**config.mk**
```make
export PLATFORM = asap7
export DESIGN_NAME = mult_div_unit
export DESIGN_NICKNAME = d
export VERILOG_FILES = /design/src/rtl/mult_div_unit.sv
export SDC_FILE = /design/constraint.sdc
export NUM_CORES = 1
export LEC_CHECK = 0
export ABC_AREA = 1
export BUFFER_PORTS_ARGS = -buffer_cell BUFx2_ASAP7_75t_R
export CORE_MARGIN = 0.5
export CORE_UTILIZATION = 58
export CORNER = BC
export CTS_BUF_LIST = BUFx4_ASAP7_75t_R BUFx8_ASAP7_75t_R
export DETAILED_ROUTE_END_ITERATION = 8
export GPL_TIMING_DRIVEN = 0
export PLACE_DENSITY = 0.84
export SLEW_MARGIN = 20
export SYNTH_ARGS = -nofsm -noshare
export SYNTH_HDL_FRONTEND = slang
export SYNTH_SLANG_ARGS = --single-unit
```
**constraint.sdc**
```tcl
# times in ps, capacitances in fF
create_clock -name clk -period 400 [get_ports clk]
set_clock_uncertainty 10 [all_clocks]
set_input_delay 80 -clock clk [delete_from_list [all_inputs] [get_ports clk]]
set_output_delay 80 -clock clk [all_outputs]
set_load 5 [all_outputs]
```
**src/rtl/mult_div_unit.sv**
```systemverilog
// Iterative signed 32x32 multiply (radix-2 Booth) and restoring divide.
// One result bit per clock; results land in hi/lo and are held until the next completion.
module mult_div_unit (
  input  logic        clk,
  input  logic        reset,
  input  logic        start,
  input  logic        op,
  input  logic [31:0] a,
  input  logic [31:0] b,
  output logic [31:0] hi,
  output logic [31:0] lo,
  output logic        busy,
  output logic        done,
  output logic        div_zero
);

  typedef enum logic [2:0] {S_IDLE, S_MUL, S_DIV, S_FIX, S_DONE} state_t;

  state_t      state_q, state_d;
  logic [4:0]  cnt_q, cnt_d;
  logic        op_q, op_d;
  logic        sa_q, sa_d;
  logic        sb_q, sb_d;
  logic        dz_q, dz_d;
  logic [32:0] mcand_q, mcand_d;
  // MUL: {upper[32:0], Q[31:0], q_-1}; DIV: {2'b0, rem[31:0], quo/dividend[31:0]}
  logic [65:0] acc_q, acc_d;
  logic [31:0] hi_q, hi_d;
  logic [31:0] lo_q, lo_d;

  logic [31:0] abs_a, abs_b;
  logic [32:0] upper;
  logic [32:0] shifted;
  logic [32:0] trial;

  always_comb begin
    abs_a   = a[31] ? (~a + 32'd1) : a;
    abs_b   = b[31] ? (~b + 32'd1) : b;

    case (acc_q[1:0])
      2'b01:   upper = acc_q[65:33] + mcand_q;
      2'b10:   upper = acc_q[65:33] - mcand_q;
      default: upper = acc_q[65:33];
    endcase

    shifted = {acc_q[63:32], acc_q[31]};
    trial   = shifted - mcand_q;

    state_d = state_q;
    cnt_d   = cnt_q;
    op_d    = op_q;
    sa_d    = sa_q;
    sb_d    = sb_q;
    dz_d    = 1'b0;
    mcand_d = mcand_q;
    acc_d   = acc_q;
    hi_d    = hi_q;
    lo_d    = lo_q;

    case (state_q)
      S_IDLE: begin
        if (start) begin
          op_d  = op;
          sa_d  = a[31];
          sb_d  = b[31];
          cnt_d = '0;
          if (!op) begin
            mcand_d = {a[31], a};
            acc_d   = {33'd0, b, 1'b0};
            state_d = S_MUL;
          end else if (b == 32'd0) begin
            dz_d    = 1'b1;
            state_d = S_DONE;
          end else begin
            mcand_d = {1'b0, abs_b};
            acc_d   = {34'd0, abs_a};
            state_d = S_DIV;
          end
        end
      end
      S_MUL: begin
        acc_d = {upper[32], upper, acc_q[32:1]};
        cnt_d = cnt_q + 5'd1;
        if (cnt_q == 5'd31) state_d = S_FIX;
      end
      S_DIV: begin
        if (!trial[32]) acc_d = {2'b00, trial[31:0], acc_q[30:0], 1'b1};
        else            acc_d = {2'b00, shifted[31:0], acc_q[30:0], 1'b0};
        cnt_d = cnt_q + 5'd1;
        if (cnt_q == 5'd31) state_d = S_FIX;
      end
      S_FIX: begin
        if (!op_q) begin
          hi_d = acc_q[64:33];
          lo_d = acc_q[32:1];
        end else begin
          lo_d = (sa_q ^ sb_q) ? (~acc_q[31:0] + 32'd1) : acc_q[31:0];
          hi_d = sa_q ? (~acc_q[63:32] + 32'd1) : acc_q[63:32];
        end
        state_d = S_DONE;
      end
      S_DONE:  state_d = S_IDLE;
      default: state_d = S_IDLE;
    endcase
  end

  always_ff @(posedge clk or posedge reset) begin
    if (reset) begin
      state_q <= S_IDLE;
      cnt_q   <= '0;
      op_q    <= 1'b0;
      sa_q    <= 1'b0;
      sb_q    <= 1'b0;
      dz_q    <= 1'b0;
      mcand_q <= '0;
      acc_q   <= '0;
      hi_q    <= '0;
      lo_q    <= '0;
    end else begin
      state_q <= state_d;
      cnt_q   <= cnt_d;
      op_q    <= op_d;
      sa_q    <= sa_d;
      sb_q    <= sb_d;
      dz_q    <= dz_d;
      mcand_q <= mcand_d;
      acc_q   <= acc_d;
      hi_q    <= hi_d;
      lo_q    <= lo_d;
    end
  end

  assign hi       = hi_q;
  assign lo       = lo_q;
  assign busy     = (state_q == S_MUL) || (state_q == S_DIV) || (state_q == S_FIX);
  assign done     = (state_q == S_DONE);
  assign div_zero = (state_q == S_DONE) && dz_q;

endmodule

```
==> results of run 1 <==
## sequential cells by signal, summed over array words and instances, names as in the netlist
| signal | count |
|---|---|
| acc_q | 65 |
| mcand_q | 33 |
| hi | 32 |
| lo | 32 |
| cnt_q | 5 |
| state_q | 3 |
| dz_q | 1 |
| op_q | 1 |
| sa_q | 1 |
| sb_q | 1 |
## kinds of logic after synthesis
group	synth area share, %
xor+xnor	9.27
compound gates	32.6
flops	20.7
other cells	0.0137
simple gates	27.6
fa+ha+maj	0.439
buf+inv	9.30
## metal layers
layer | share of wire [%] | global-route usage [%] | vias up | wire (µm)
M6 | 0.28 | 0 | 0 | 26
M5 | 3.6 | 4.42 | 25 | 340
M2 | 29 | 42.3 | 14600 | 2760
M3 | 48 | 38.1 | 2782 | 4540
M4 | 19 | 7.84 | 359 | 1780
M7 | 0 | 0 | - | 0
M1 | - | - | 9777 | -
## worst max-delay path, delay by kind of cell, from the launching register on
family | cells | cell delay, ps
buf+inv | 5 | 72
simple gates | 7 | 97
xor+xnor | 1 | 23
flops | 1 | 51
compound gates | 8 | 104
fa+ha+maj | 1 | 16
## timing repair
action	CTS	global route
pin swaps	10	37
setup buffers	16	26
resized for setup	6	21
cloned	0	1
setup endpoints to repair	28	33
## final timing paths
| kind | end | cells after the start |
|---|---|---|
| worst max-delay path | acc_q[60] | 22 |
| worst min-delay path | lo[23] | 1 |
| worst max register to register | acc_q[60] | 22 |
| worst min register to register | lo[23] | 1 |
| max in group asynchronous | acc_q[39] | 3 |
| min in group asynchronous | lo[19] | 2 |
## final cells by class
| cell class | instances | area, µm² | share of cell area [%] |
|---|---|---|---|
| tap | 172 | 5.02 | 1.42 |
| sequential | 174 | 66.0 | 18.6 |
| buffer | 175 | 13.6 | 3.84 |
| clock inverter | 15 | 4.68 | 1.32 |
| timing repair buffer | 178 | 14.2 | 4.01 |
| clock buffer | 17 | 2.97 | 0.840 |
| multi-input combinational | 2084 | 224 | 63.1 |
| inverter | 374 | 16.5 | 4.67 |
| tie | 174 | 7.61 | 2.15 |
## cell usage after synthesis, types with 6 or more instances
| cell type | count | area share [%] |
|---|---|---|
| AOI22x1 | 15 | 0.69 |
| AO32x1 | 19 | 0.70 |
| AND4x1 | 6 | 0.19 |
| DFFASRHQNx1 | 174 | 21 |
| XOR2x2 | 147 | 7.4 |
| AND2x2 | 122 | 3.4 |
| OAI22x1 | 23 | 1.1 |
| NOR2x2 | 7 | 0.32 |
| BUFx2 | 159 | 3.6 |
| INVx1 | 371 | 5.1 |
| XNOR2x2 | 35 | 1.8 |
| AND3x1 | 78 | 2.1 |
| AO22x1 | 13 | 0.54 |
| NOR2x1 | 284 | 7.8 |
| BUFx3 | 12 | 0.33 |
| AOI21x1 | 181 | 6.6 |
| AO221x1 | 12 | 0.55 |
| AO21x1 | 319 | 8.8 |
| NAND2x2 | 9 | 0.41 |
| NOR3x1 | 20 | 1.0 |
| OR5x1 | 7 | 0.26 |
| OA21x2 | 138 | 4.4 |
| NAND2x1 | 304 | 8.3 |
| OR4x1 | 9 | 0.29 |
| MAJx2 | 6 | 0.25 |
| NAND3x1 | 63 | 3.2 |
| OAI21x1 | 237 | 8.7 |
| OA211x2 | 9 | 0.33 |
## layout by cell type, fill, tap and decap left out, types with 138 or more instances in the layout
cell type and n:
XOR2x2 147, DFFASRHQNx1 174, NAND2x1 295, TIEHIx1 174
INVx1 367, AO21x1 319, BUFx2 289, NOR2x1 281
OAI21x1 237, AOI21x1 181, OA21x2 138
## through the flow
stage | hold WS [ps] | TNS (ps) | cell area (µm²)
after global routing | 28.8 | -41.2 | 354
after detailed placement | 28.2 | -3271 | 342
after CTS | 28.3 | 0 | 351
final | 28.2 | 0 | 354
after floorplan | 26.9 | 0 | 326
after global placement | 28.0 | -2839 | 341
==> flow_metrics.py, run 1 <==
metrics = {
    "floorplan": {
        "die_h_um": 24.4,
        "row_count": 86,
        "core_area_um2": 543,
        "die_x_um": 24.4,
        "io_pins": 135,
        "die-area_um2": 597,
        "start_util_pct": 58.7,
    },
    "timing": {
        "slew_violations": 0,
        "min_period_ps": 399,
        "slew_headroom_pct": 44.7,
        "finalSetupViolations": 0,
        "tightest_slew_ps": 177,
        "fin_crit_sh_pct": 99.7,
        "rsz0062_at_grt": "yes",
        "hold_viol": 0,
        "max_freq_mhz": 2510,
        "fin_ws_ps": 1.03,
    },
    "routing": {
        "routed_via_density": 8.19,
        "drtIter0Drc": 550,
        "wl_um": 9450,
        "drt-wirelength-per-cell_um": 2.81,
        "drc": 0,
        "first_pass_iters": 4,
        "ant_nets": 0,
        "vias": 27500,
    },
    "layout": {
        "post-route-util_pct": 65.2,
        "fillCellCount": 2761,
        "area.growth.synth_to_final_pct": 11.2,
        "fin_nets": 3249,
        "n_antenna_cell": 0,
        "drive_above_1_share_pct": 27.6,
        "stdcell_count": 3363,
    },
    "clocking": {
        "cts_hold_buf": 0,
        "cts-root-buf": "BUFx8",
        "cts.clk_slew.worst_paths_ps": 20,
        "cts_made_buffers": 17,
        "cts.sinks": 174,
        "cts_buffer_depth": 2,
        "htree_levels": 4,
        "clkLatencyLatePin_ps": 58,
        "cts_tree": "built",
    },
    "global_route": {
        "grt_max_degree": 67,
        "grt_usage_pct": 19.0,
        "first_global_vias": 24100,
        "grt_overflow": 0,
        "grt_pass1_wl_um": 13700,
    },
    "worst_setup_path": {
        "reg2reg_slack_ps": 1,
        "crit_slowest_cell": "DFFASRHQNx1",
        "path_class": "flop to flop",
        "max_stage_delay_ps": 51,
        "critPathLaunchType": "flop",
        "arrival_ps": 429,
        "reg2reg_from": "acc_q[1]",
        "cp_max_fo": 7,
        "crit_start": "acc_q[1]",
        "path_cells": "INVx3 -> NAND2x2 -> BUFx6f -> BUFx12f -> NAND2x2 -> XOR2x2 -> FAx1 -> BUFx3 -> AND2x2 -> INVx1 -> AOI21x1 -> AOI21x1 -> NOR2x1 -> OAI21x1 -> OAI21x1 -> AOI21x1 -> NOR2x1 -> NOR2x1 -> OAI21x1 -> AND2x2 -> OAI21x1 -> AOI21x1",
        "end_kind": "flop",
        "critPathRequiredTime_ps": 430,
    },
    "worst_hold_path": {
        "min_from": "lo[23]",
        "hold_path_class": "flop to flop",
    },
    "synth": {
        "ys_warn_count": 1,
        "synth_ff_type": "DFFASRHQNx1",
        "ys_types": 42,
        "syn_area_um2": 319,
        "synth_seq_cells": 174,
        "syn_avg_cell_area_um2": 0.113,
        "synthArstFlopShare_pct": 100,
        "ys_seq_area_share_pct": 20.7,
        "synth_cells": 2808,
    },
    "place": {
        "place_hpwl_um": 7690,
        "gp_congestion": 0.694,
        "dp_cells": 3288,
        "port_buffers": 133,
        "place_ws_ps": -56.1,
    },
    "status": {
        "status": "finished clean",
    },
    "flow_run": {
        "cap_violations": 0,
    },
}
Power of run 1 is not shown: default switching activity piles up to over one toggle a cycle in this logic, so the estimate is an artifact.
==> run 2: changes to the inputs <==
--- a/config.mk
+++ b/config.mk
@@ -6,7 +6,8 @@
 export NUM_CORES = 1
 export LEC_CHECK = 0
 export ABC_AREA = 1
-export BUFFER_PORTS_ARGS = -buffer_cell BUFx2_ASAP7_75t_R
+export ABC_CLOCK_PERIOD_IN_PS = 400
+export BUFFER_PORTS_ARGS = -buffer_cell BUFx3_ASAP7_75t_R
 export CORE_MARGIN = 0.5
 export CORE_UTILIZATION = 58
 export CORNER = BC
==> run 2 against run 1 <==
- design area is essentially flat
- non-clock buffer count shrank 4
- global-route usage shrank 0.084 points
- critical path type unchanged
==> flow_metrics.py, run 2 (same netlist as run 1, synthesis figures left out) <==
metrics = {
    "status": {
        "status": "finished clean",
    },
    "clocking": {
        "htree_levels": 4,
        "cts_made_buffers": 17,
        "cts.clk_slew.worst_paths_ps": 16,
        "clkLatencyLatePin_ps": 56,
        "cts_tree": "built",
        "cts_buffer_depth": 2,
        "cts-root-buf": "BUFx8",
        "cts.sinks": 174,
    },
    "layout": {
        "drive_above_1_share_pct": 27.4,
        "final_common_cell": "INVx1",
        "top_regs": "acc_q x65, mcand_q x33",
        "area.growth.synth_to_final_pct": 11.1,
        "layout_common_cells": "INVx1 (368), AO21x1 (319), NAND2x1 (294)",
        "multi_input_area_um2": 223,
        "fin_nets": 3245,
        "ff_latch_area_um2": 66.0,
        "fillCellCount": 2774,
        "n_antenna_cell": 0,
        "largest_reg_flops": 65,
        "top_register": "acc_q",
    },
    "worst_setup_path": {
        "critPathRequiredTime_ps": 430,
        "max_stage_delay_ps": 56,
        "rr_endpoint": "acc_q[63]",
        "reg2reg_depth": 18,
        "cp_max_fo": 7,
        "path_class": "flop to flop",
        "critPathLaunchType": "flop",
        "reg2reg_slack_ps": 6,
        "end_kind": "flop",
        "crit_slowest_cell": "DFFASRHQNx1",
        "arrival_ps": 424,
        "path_cells": "BUFx3 -> NAND2x1 -> NOR2x1 -> NAND2x1 -> OAI21x1 -> NAND2x1 -> NOR2x1 -> NOR2x1 -> OAI21x1 -> NAND2x2 -> NOR2x1 -> NAND2x1 -> NOR2x1 -> NAND2x1 -> NAND3x1 -> AOI21x1 -> OAI21x1 -> NAND2x1",
        "cpMostUsedCell": "NAND2x1",
        "reg2reg_from": "mcand_q[7]",
    },
    "timing": {
        "finalSetupViolations": 0,
        "max_freq_mhz": 2540,
        "fin_crit_sh_pct": 98.6,
        "tightest_slew_ps": 146,
        "slew_headroom_pct": 54.2,
        "rsz0062_at_grt": "yes",
        "min_period_ps": 394,
        "hold_viol": 0,
        "hold_slack_ps": 17.9,
        "slew_violations": 0,
    },
    "routing": {
        "drtIter0Drc": 707,
        "wl_m3_um": 4520,
        "ant_nets": 0,
        "m2Wirelength_um": 2780,
        "drt-wirelength-per-cell_um": 2.79,
        "routed_via_density": 8.16,
        "m4_length_um": 1730,
        "wl_um": 9380,
        "first_pass_iters": 4,
        "drc": 0,
        "vias": 27400,
    },
    "floorplan": {
        "io_pins": 135,
        "core_area_um2": 543,
        "row_count": 86,
        "die_x_um": 24.4,
        "start_util_pct": 58.7,
        "die-area_um2": 597,
        "die_h_um": 24.4,
    },
    "place": {
        "place_hpwl_um": 7650,
        "port_buffers": 133,
        "gp_congestion": 0.687,
    },
    "flow_run": {
        "cap_violations": 0,
    },
    "global_route": {
        "grt_usage_pct": 18.9,
        "grt_pass1_wl_um": 13700,
        "first_global_vias": 24200,
        "grt_overflow": 0,
        "grt_max_degree": 72,
    },
    "worst_hold_path": {
        "hold_path_class": "input pin to asynchronous set/reset pin",
    },
}
## run 2: cell count changes in the layout (fill, tap and decap cells not counted), sizes merged
cell     delta
INV         +6
CKINVDC     -7
BUF         -3
## run 2: layout make-up
| class | instances | share of cell area (%) |
|---|---|---|
| Clock buffer | 18 | 0.869 |
| Clock inverter | 14 | 0.779 |
| Multi-Input combinational cell | 2084 | 63.1 |
| Sequential cell | 174 | 18.6 |
| Timing Repair Buffer | 174 | 4.48 |
| Tap cell | 172 | 1.42 |
| Inverter | 374 | 4.67 |
| Tie cell | 174 | 2.15 |
| Buffer | 175 | 3.84 |
## run 2: timing repair
| action | in CTS | in global routing |
|---|---|---|
| endpoints found under the hold margin | 0 | 0 |
| hold buffers | 0 | 0 |
| endpoints found under the setup margin | 27 | 31 |
| gates resized for setup | 8 | 16 |
| pin swaps | 9 | 25 |
| setup buffers | 13 | 26 |
## run 2: how the worst max path moves through the flow
stage / start / end / slack, ps / depth (start not counted)
detailed placement: b[0] / acc_q[37] / -55 / 16
finish: mcand_q[7] / acc_q[63] / 6 / 18
global placement: b[0] / acc_q[37] / -51 / 16
global route: acc_q[1] / acc_q[55] / -9 / 19
CTS: acc_q[1] / acc_q[55] / -3 / 19
floorplan: acc_q[1] / acc_q[55] / 2 / 19
## run 2: per-stage QoR
step | TNS (ps) | worst slack [ps] | utilization, % | cells | instance area, µm²
3_3_place_gp | -2636 | -50.9 | 63.1 | 3286 | 343
5_1_grt | -23.6 | -8.63 | 65.2 | 3359 | 354
3_5_place_dp | -2999 | -54.6 | 63.3 | 3288 | 343
6_report | 0 | 5.65 | 65.2 | 3359 | 354
4_1_cts | -2.83 | -2.83 | 64.6 | 3333 | 351
2_1_floorplan | 0 | 2.00 | - | 2981 | 326
## run 2: routing by layer
metal | up-vias | global-route usage, %
M1 | 9768 | -
M2 | 14600 | 41.6
M3 | 2699 | 38.0
M4 | 328 | 8.24
M5 | 32 | 4.09
M6 | 2 | 0.434
M7 | - | 0
## run 2: critical path, delay by kind of cell, from the launching register on
kind | cells | cell delay (ps)
DFF | 1 | 56
AOI/OAI and AO/OA | 4 | 62
buffers and inverters | 1 | 21
and+or+nand+nor | 13 | 220
Power of run 2 is left out for the same reason.
==> run 3: changes to the inputs <==
--- a/config.mk
+++ b/config.mk
@@ -7,8 +7,8 @@
 export LEC_CHECK = 0
 export ABC_AREA = 1
 export ABC_CLOCK_PERIOD_IN_PS = 400
-export BUFFER_PORTS_ARGS = -buffer_cell BUFx3_ASAP7_75t_R
-export CORE_MARGIN = 0.5
+export BUFFER_PORTS_ARGS = -buffer_cell BUFx2_ASAP7_75t_R
+export CORE_MARGIN = 1
 export CORE_UTILIZATION = 58
 export CORNER = BC
 export CTS_BUF_LIST = BUFx4_ASAP7_75t_R BUFx8_ASAP7_75t_R
==> constraint.sdc (replaced) <==
# times in ps, capacitances in fF
create_clock -name clk -period 400 [get_ports clk]
set_clock_uncertainty 10 [all_clocks]
set_input_delay 80 -clock clk [delete_from_list [all_inputs] [get_ports clk]]
set_output_delay 80 -clock clk [all_outputs]
set_load 10 [all_outputs]
==> run 3 against run 2 <==
- core utilization shrank 0.22 points
- cell count is essentially flat
- setup slack improved by 0.44 ps
- die area up 8.4%
- flip-flop and latch count is the same
- via count increased by 0.84%
- design area is 0.33% lower
- sequential share of layout area rose by 0.062 points
- hold slack improved by 1.3 ps
- first-iteration DRC count grew 0.14%
- register-to-register slack improved by 2 ps
- wire length down 0.29%
==> flow_metrics.py, run 3 (same netlist as run 1, synthesis figures left out) <==
metrics = {
    "floorplan": {
        "die_x_um": 25.4,
        "die-area_um2": 647,
        "core_area_um2": 543,
        "row_count": 86,
        "die_h_um": 25.4,
        "io_pins": 135,
        "start_util_pct": 58.7,
    },
    "worst_setup_path": {
        "critPathLaunchType": "input pin",
        "reg2reg_from": "mcand_q[5]",
        "crit_slowest_cell": "AND3x1",
        "critPathRequiredTime_ps": 431,
        "crit_start": "b[0]",
        "cpMostUsedCell": "AND3x1",
        "crit_family": "simple AND/OR/NAND/NOR gates",
        "end_kind": "flop",
        "path_cells": "BUFx2 -> INVx1 -> AND3x1 -> AND3x1 -> AND3x1 -> AND3x1 -> AND3x1 -> AND2x2 -> NAND3x1 -> NOR2x1 -> NAND2x1 -> NAND2x2 -> BUFx2 -> BUFx6f -> NOR2x1 -> AOI21x1",
        "arrival_ps": 425,
        "path_class": "input pin to flop",
        "cp_max_fo": 10,
        "max_stage_delay_ps": 28,
        "crit_buf_inv": 4,
    },
    "routing": {
        "drtIter0Drc": 708,
        "first_pass_iters": 5,
        "drt-wirelength-per-cell_um": 2.79,
        "wl_um": 9350,
        "ant_nets": 0,
        "vias": 27600,
        "drc": 0,
        "routed_via_density": 8.24,
    },
    "clocking": {
        "cts.sinks": 174,
        "cts.clk_slew.worst_paths_ps": 17,
        "clkLatencyLatePin_ps": 58,
        "cts_hold_buf": 0,
        "cts_made_buffers": 17,
        "cts_tree": "built",
        "cts-root-buf": "BUFx8",
        "cts_buffer_depth": 2,
        "htree_levels": 4,
    },
    "timing": {
        "slew_violations": 0,
        "finalSetupViolations": 0,
        "min_period_ps": 394,
        "tns_ps": 0,
        "hold_viol": 0,
        "max_freq_mhz": 2540,
        "tightest_slew_ps": 166,
        "rsz0062_at_grt": "yes",
        "slew_headroom_pct": 48.0,
        "fin_crit_sh_pct": 98.5,
    },
    "place": {
        "gp_congestion": 0.704,
        "place_hpwl_um": 7700,
        "port_buffers": 133,
        "dp_cells": 3288,
    },
    "layout": {
        "top_regs": "acc_q x65, mcand_q x33",
        "area.growth.synth_to_final_pct": 10.7,
        "n_antenna_cell": 0,
        "drive_above_1_share_pct": 27.2,
        "fin_nets": 3242,
        "final_common_cell": "INVx1",
        "top_register": "acc_q",
        "stdcell_count": 3356,
        "largest_reg_flops": 65,
        "layout_common_cells": "INVx1 (368), AO21x1 (319), NAND2x1 (299)",
    },
    "global_route": {
        "grt_pass1_wl_um": 13700,
        "use_m4_pct": 8.00,
        "grt.busiest_layer": "M2",
        "grt_overflow": 0,
        "first_global_vias": 24000,
        "grtUsagem3_pct": 33.6,
        "grt_usage_pct": 17.2,
        "grt_max_degree": 72,
        "grt.m2_usage_pct": 38.5,
    },
    "status": {
        "status": "finished clean",
    },
    "worst_hold_path": {
        "hold_path_class": "input pin to asynchronous set/reset pin",
    },
    "flow_run": {
        "cap_violations": 0,
    },
}
==> run 3: what timing repair did <==
item / CTS / global route
endpoints found under the hold margin: 0 / 0
pin swaps: 6 / 15
resized for setup: 8 / 11
setup buffers: 15 / 21
endpoints found under the setup margin: 27 / 33
==> run 3: worst paths after layout <==
path                              endpoint  slack [ps]  depth (start not counted)
worst max-delay path             acc_q[37]           6                         16
worst min-delay path                lo[20]          19                          2
worst max register to register   acc_q[61]           7                         20
worst min register to register       lo[5]          28                          1
max in group asynchronous       mcand_q[7]         226                          4
min in group clk                     lo[5]          28                          1
==> run 3: cell type report <==
| class | count | area (µm²) |
|---|---|---|
| Inverter | 374 | 16.5 |
| Timing Repair Buffer | 171 | 13.8 |
| Clock buffer | 18 | 3.08 |
| Tie cell | 174 | 7.61 |
| Tap cell | 172 | 5.02 |
| Multi-Input combinational cell | 2084 | 223 |
| Buffer | 175 | 13.6 |
| Sequential cell | 174 | 66.0 |
| Fill cell | 2733 | 190 |
| Clock inverter | 14 | 3.92 |
==> run 3: metal layers <==
metal  wire length (µm)  part of all wire (%)  vias up
M7                    6                 0.064        -
M5                  319                   3.4       29
M2                 2860                    31    14700
M3                 4400                    47     2820
M1                    -                     -     9762
M6                   17                  0.18        2
M4                 1750                    19      351
==> run 3: worst reg2reg max path, stage delays in order, from the launching register on <==
cell and delay (ps):
DFFASRHQNx1 39, BUFx3 21, NAND2x1 26, NOR2x1 18, NAND2x1 17, OAI21x1 15, BUFx6f 18, NAND2x2 15
BUFx6f 19, NOR3x1 14, OAI21x1 23, NAND2x1 18, NOR2x1 20, BUFx3 19, NAND2x1 7, OAI21x1 11
NOR2x1 11, NAND2x1 15, AND2x2 18, OAI21x1 10, NAND3x1 10
==> run 3: metrics by stage <==
step	instance area, µm²	util [%]	setup WS [ps]	hold slack, ps
after floorplan	326	-	2.00	26.9
after global placement	341	62.8	-51.4	28.2
after detailed placement	342	62.9	-52.8	28.3
after CTS	350	64.5	1.75	22.5
after global routing	353	65.0	-2.49	19.5
final	353	65.0	6.09	19.2
Power of run 3 is left out for the same reason.
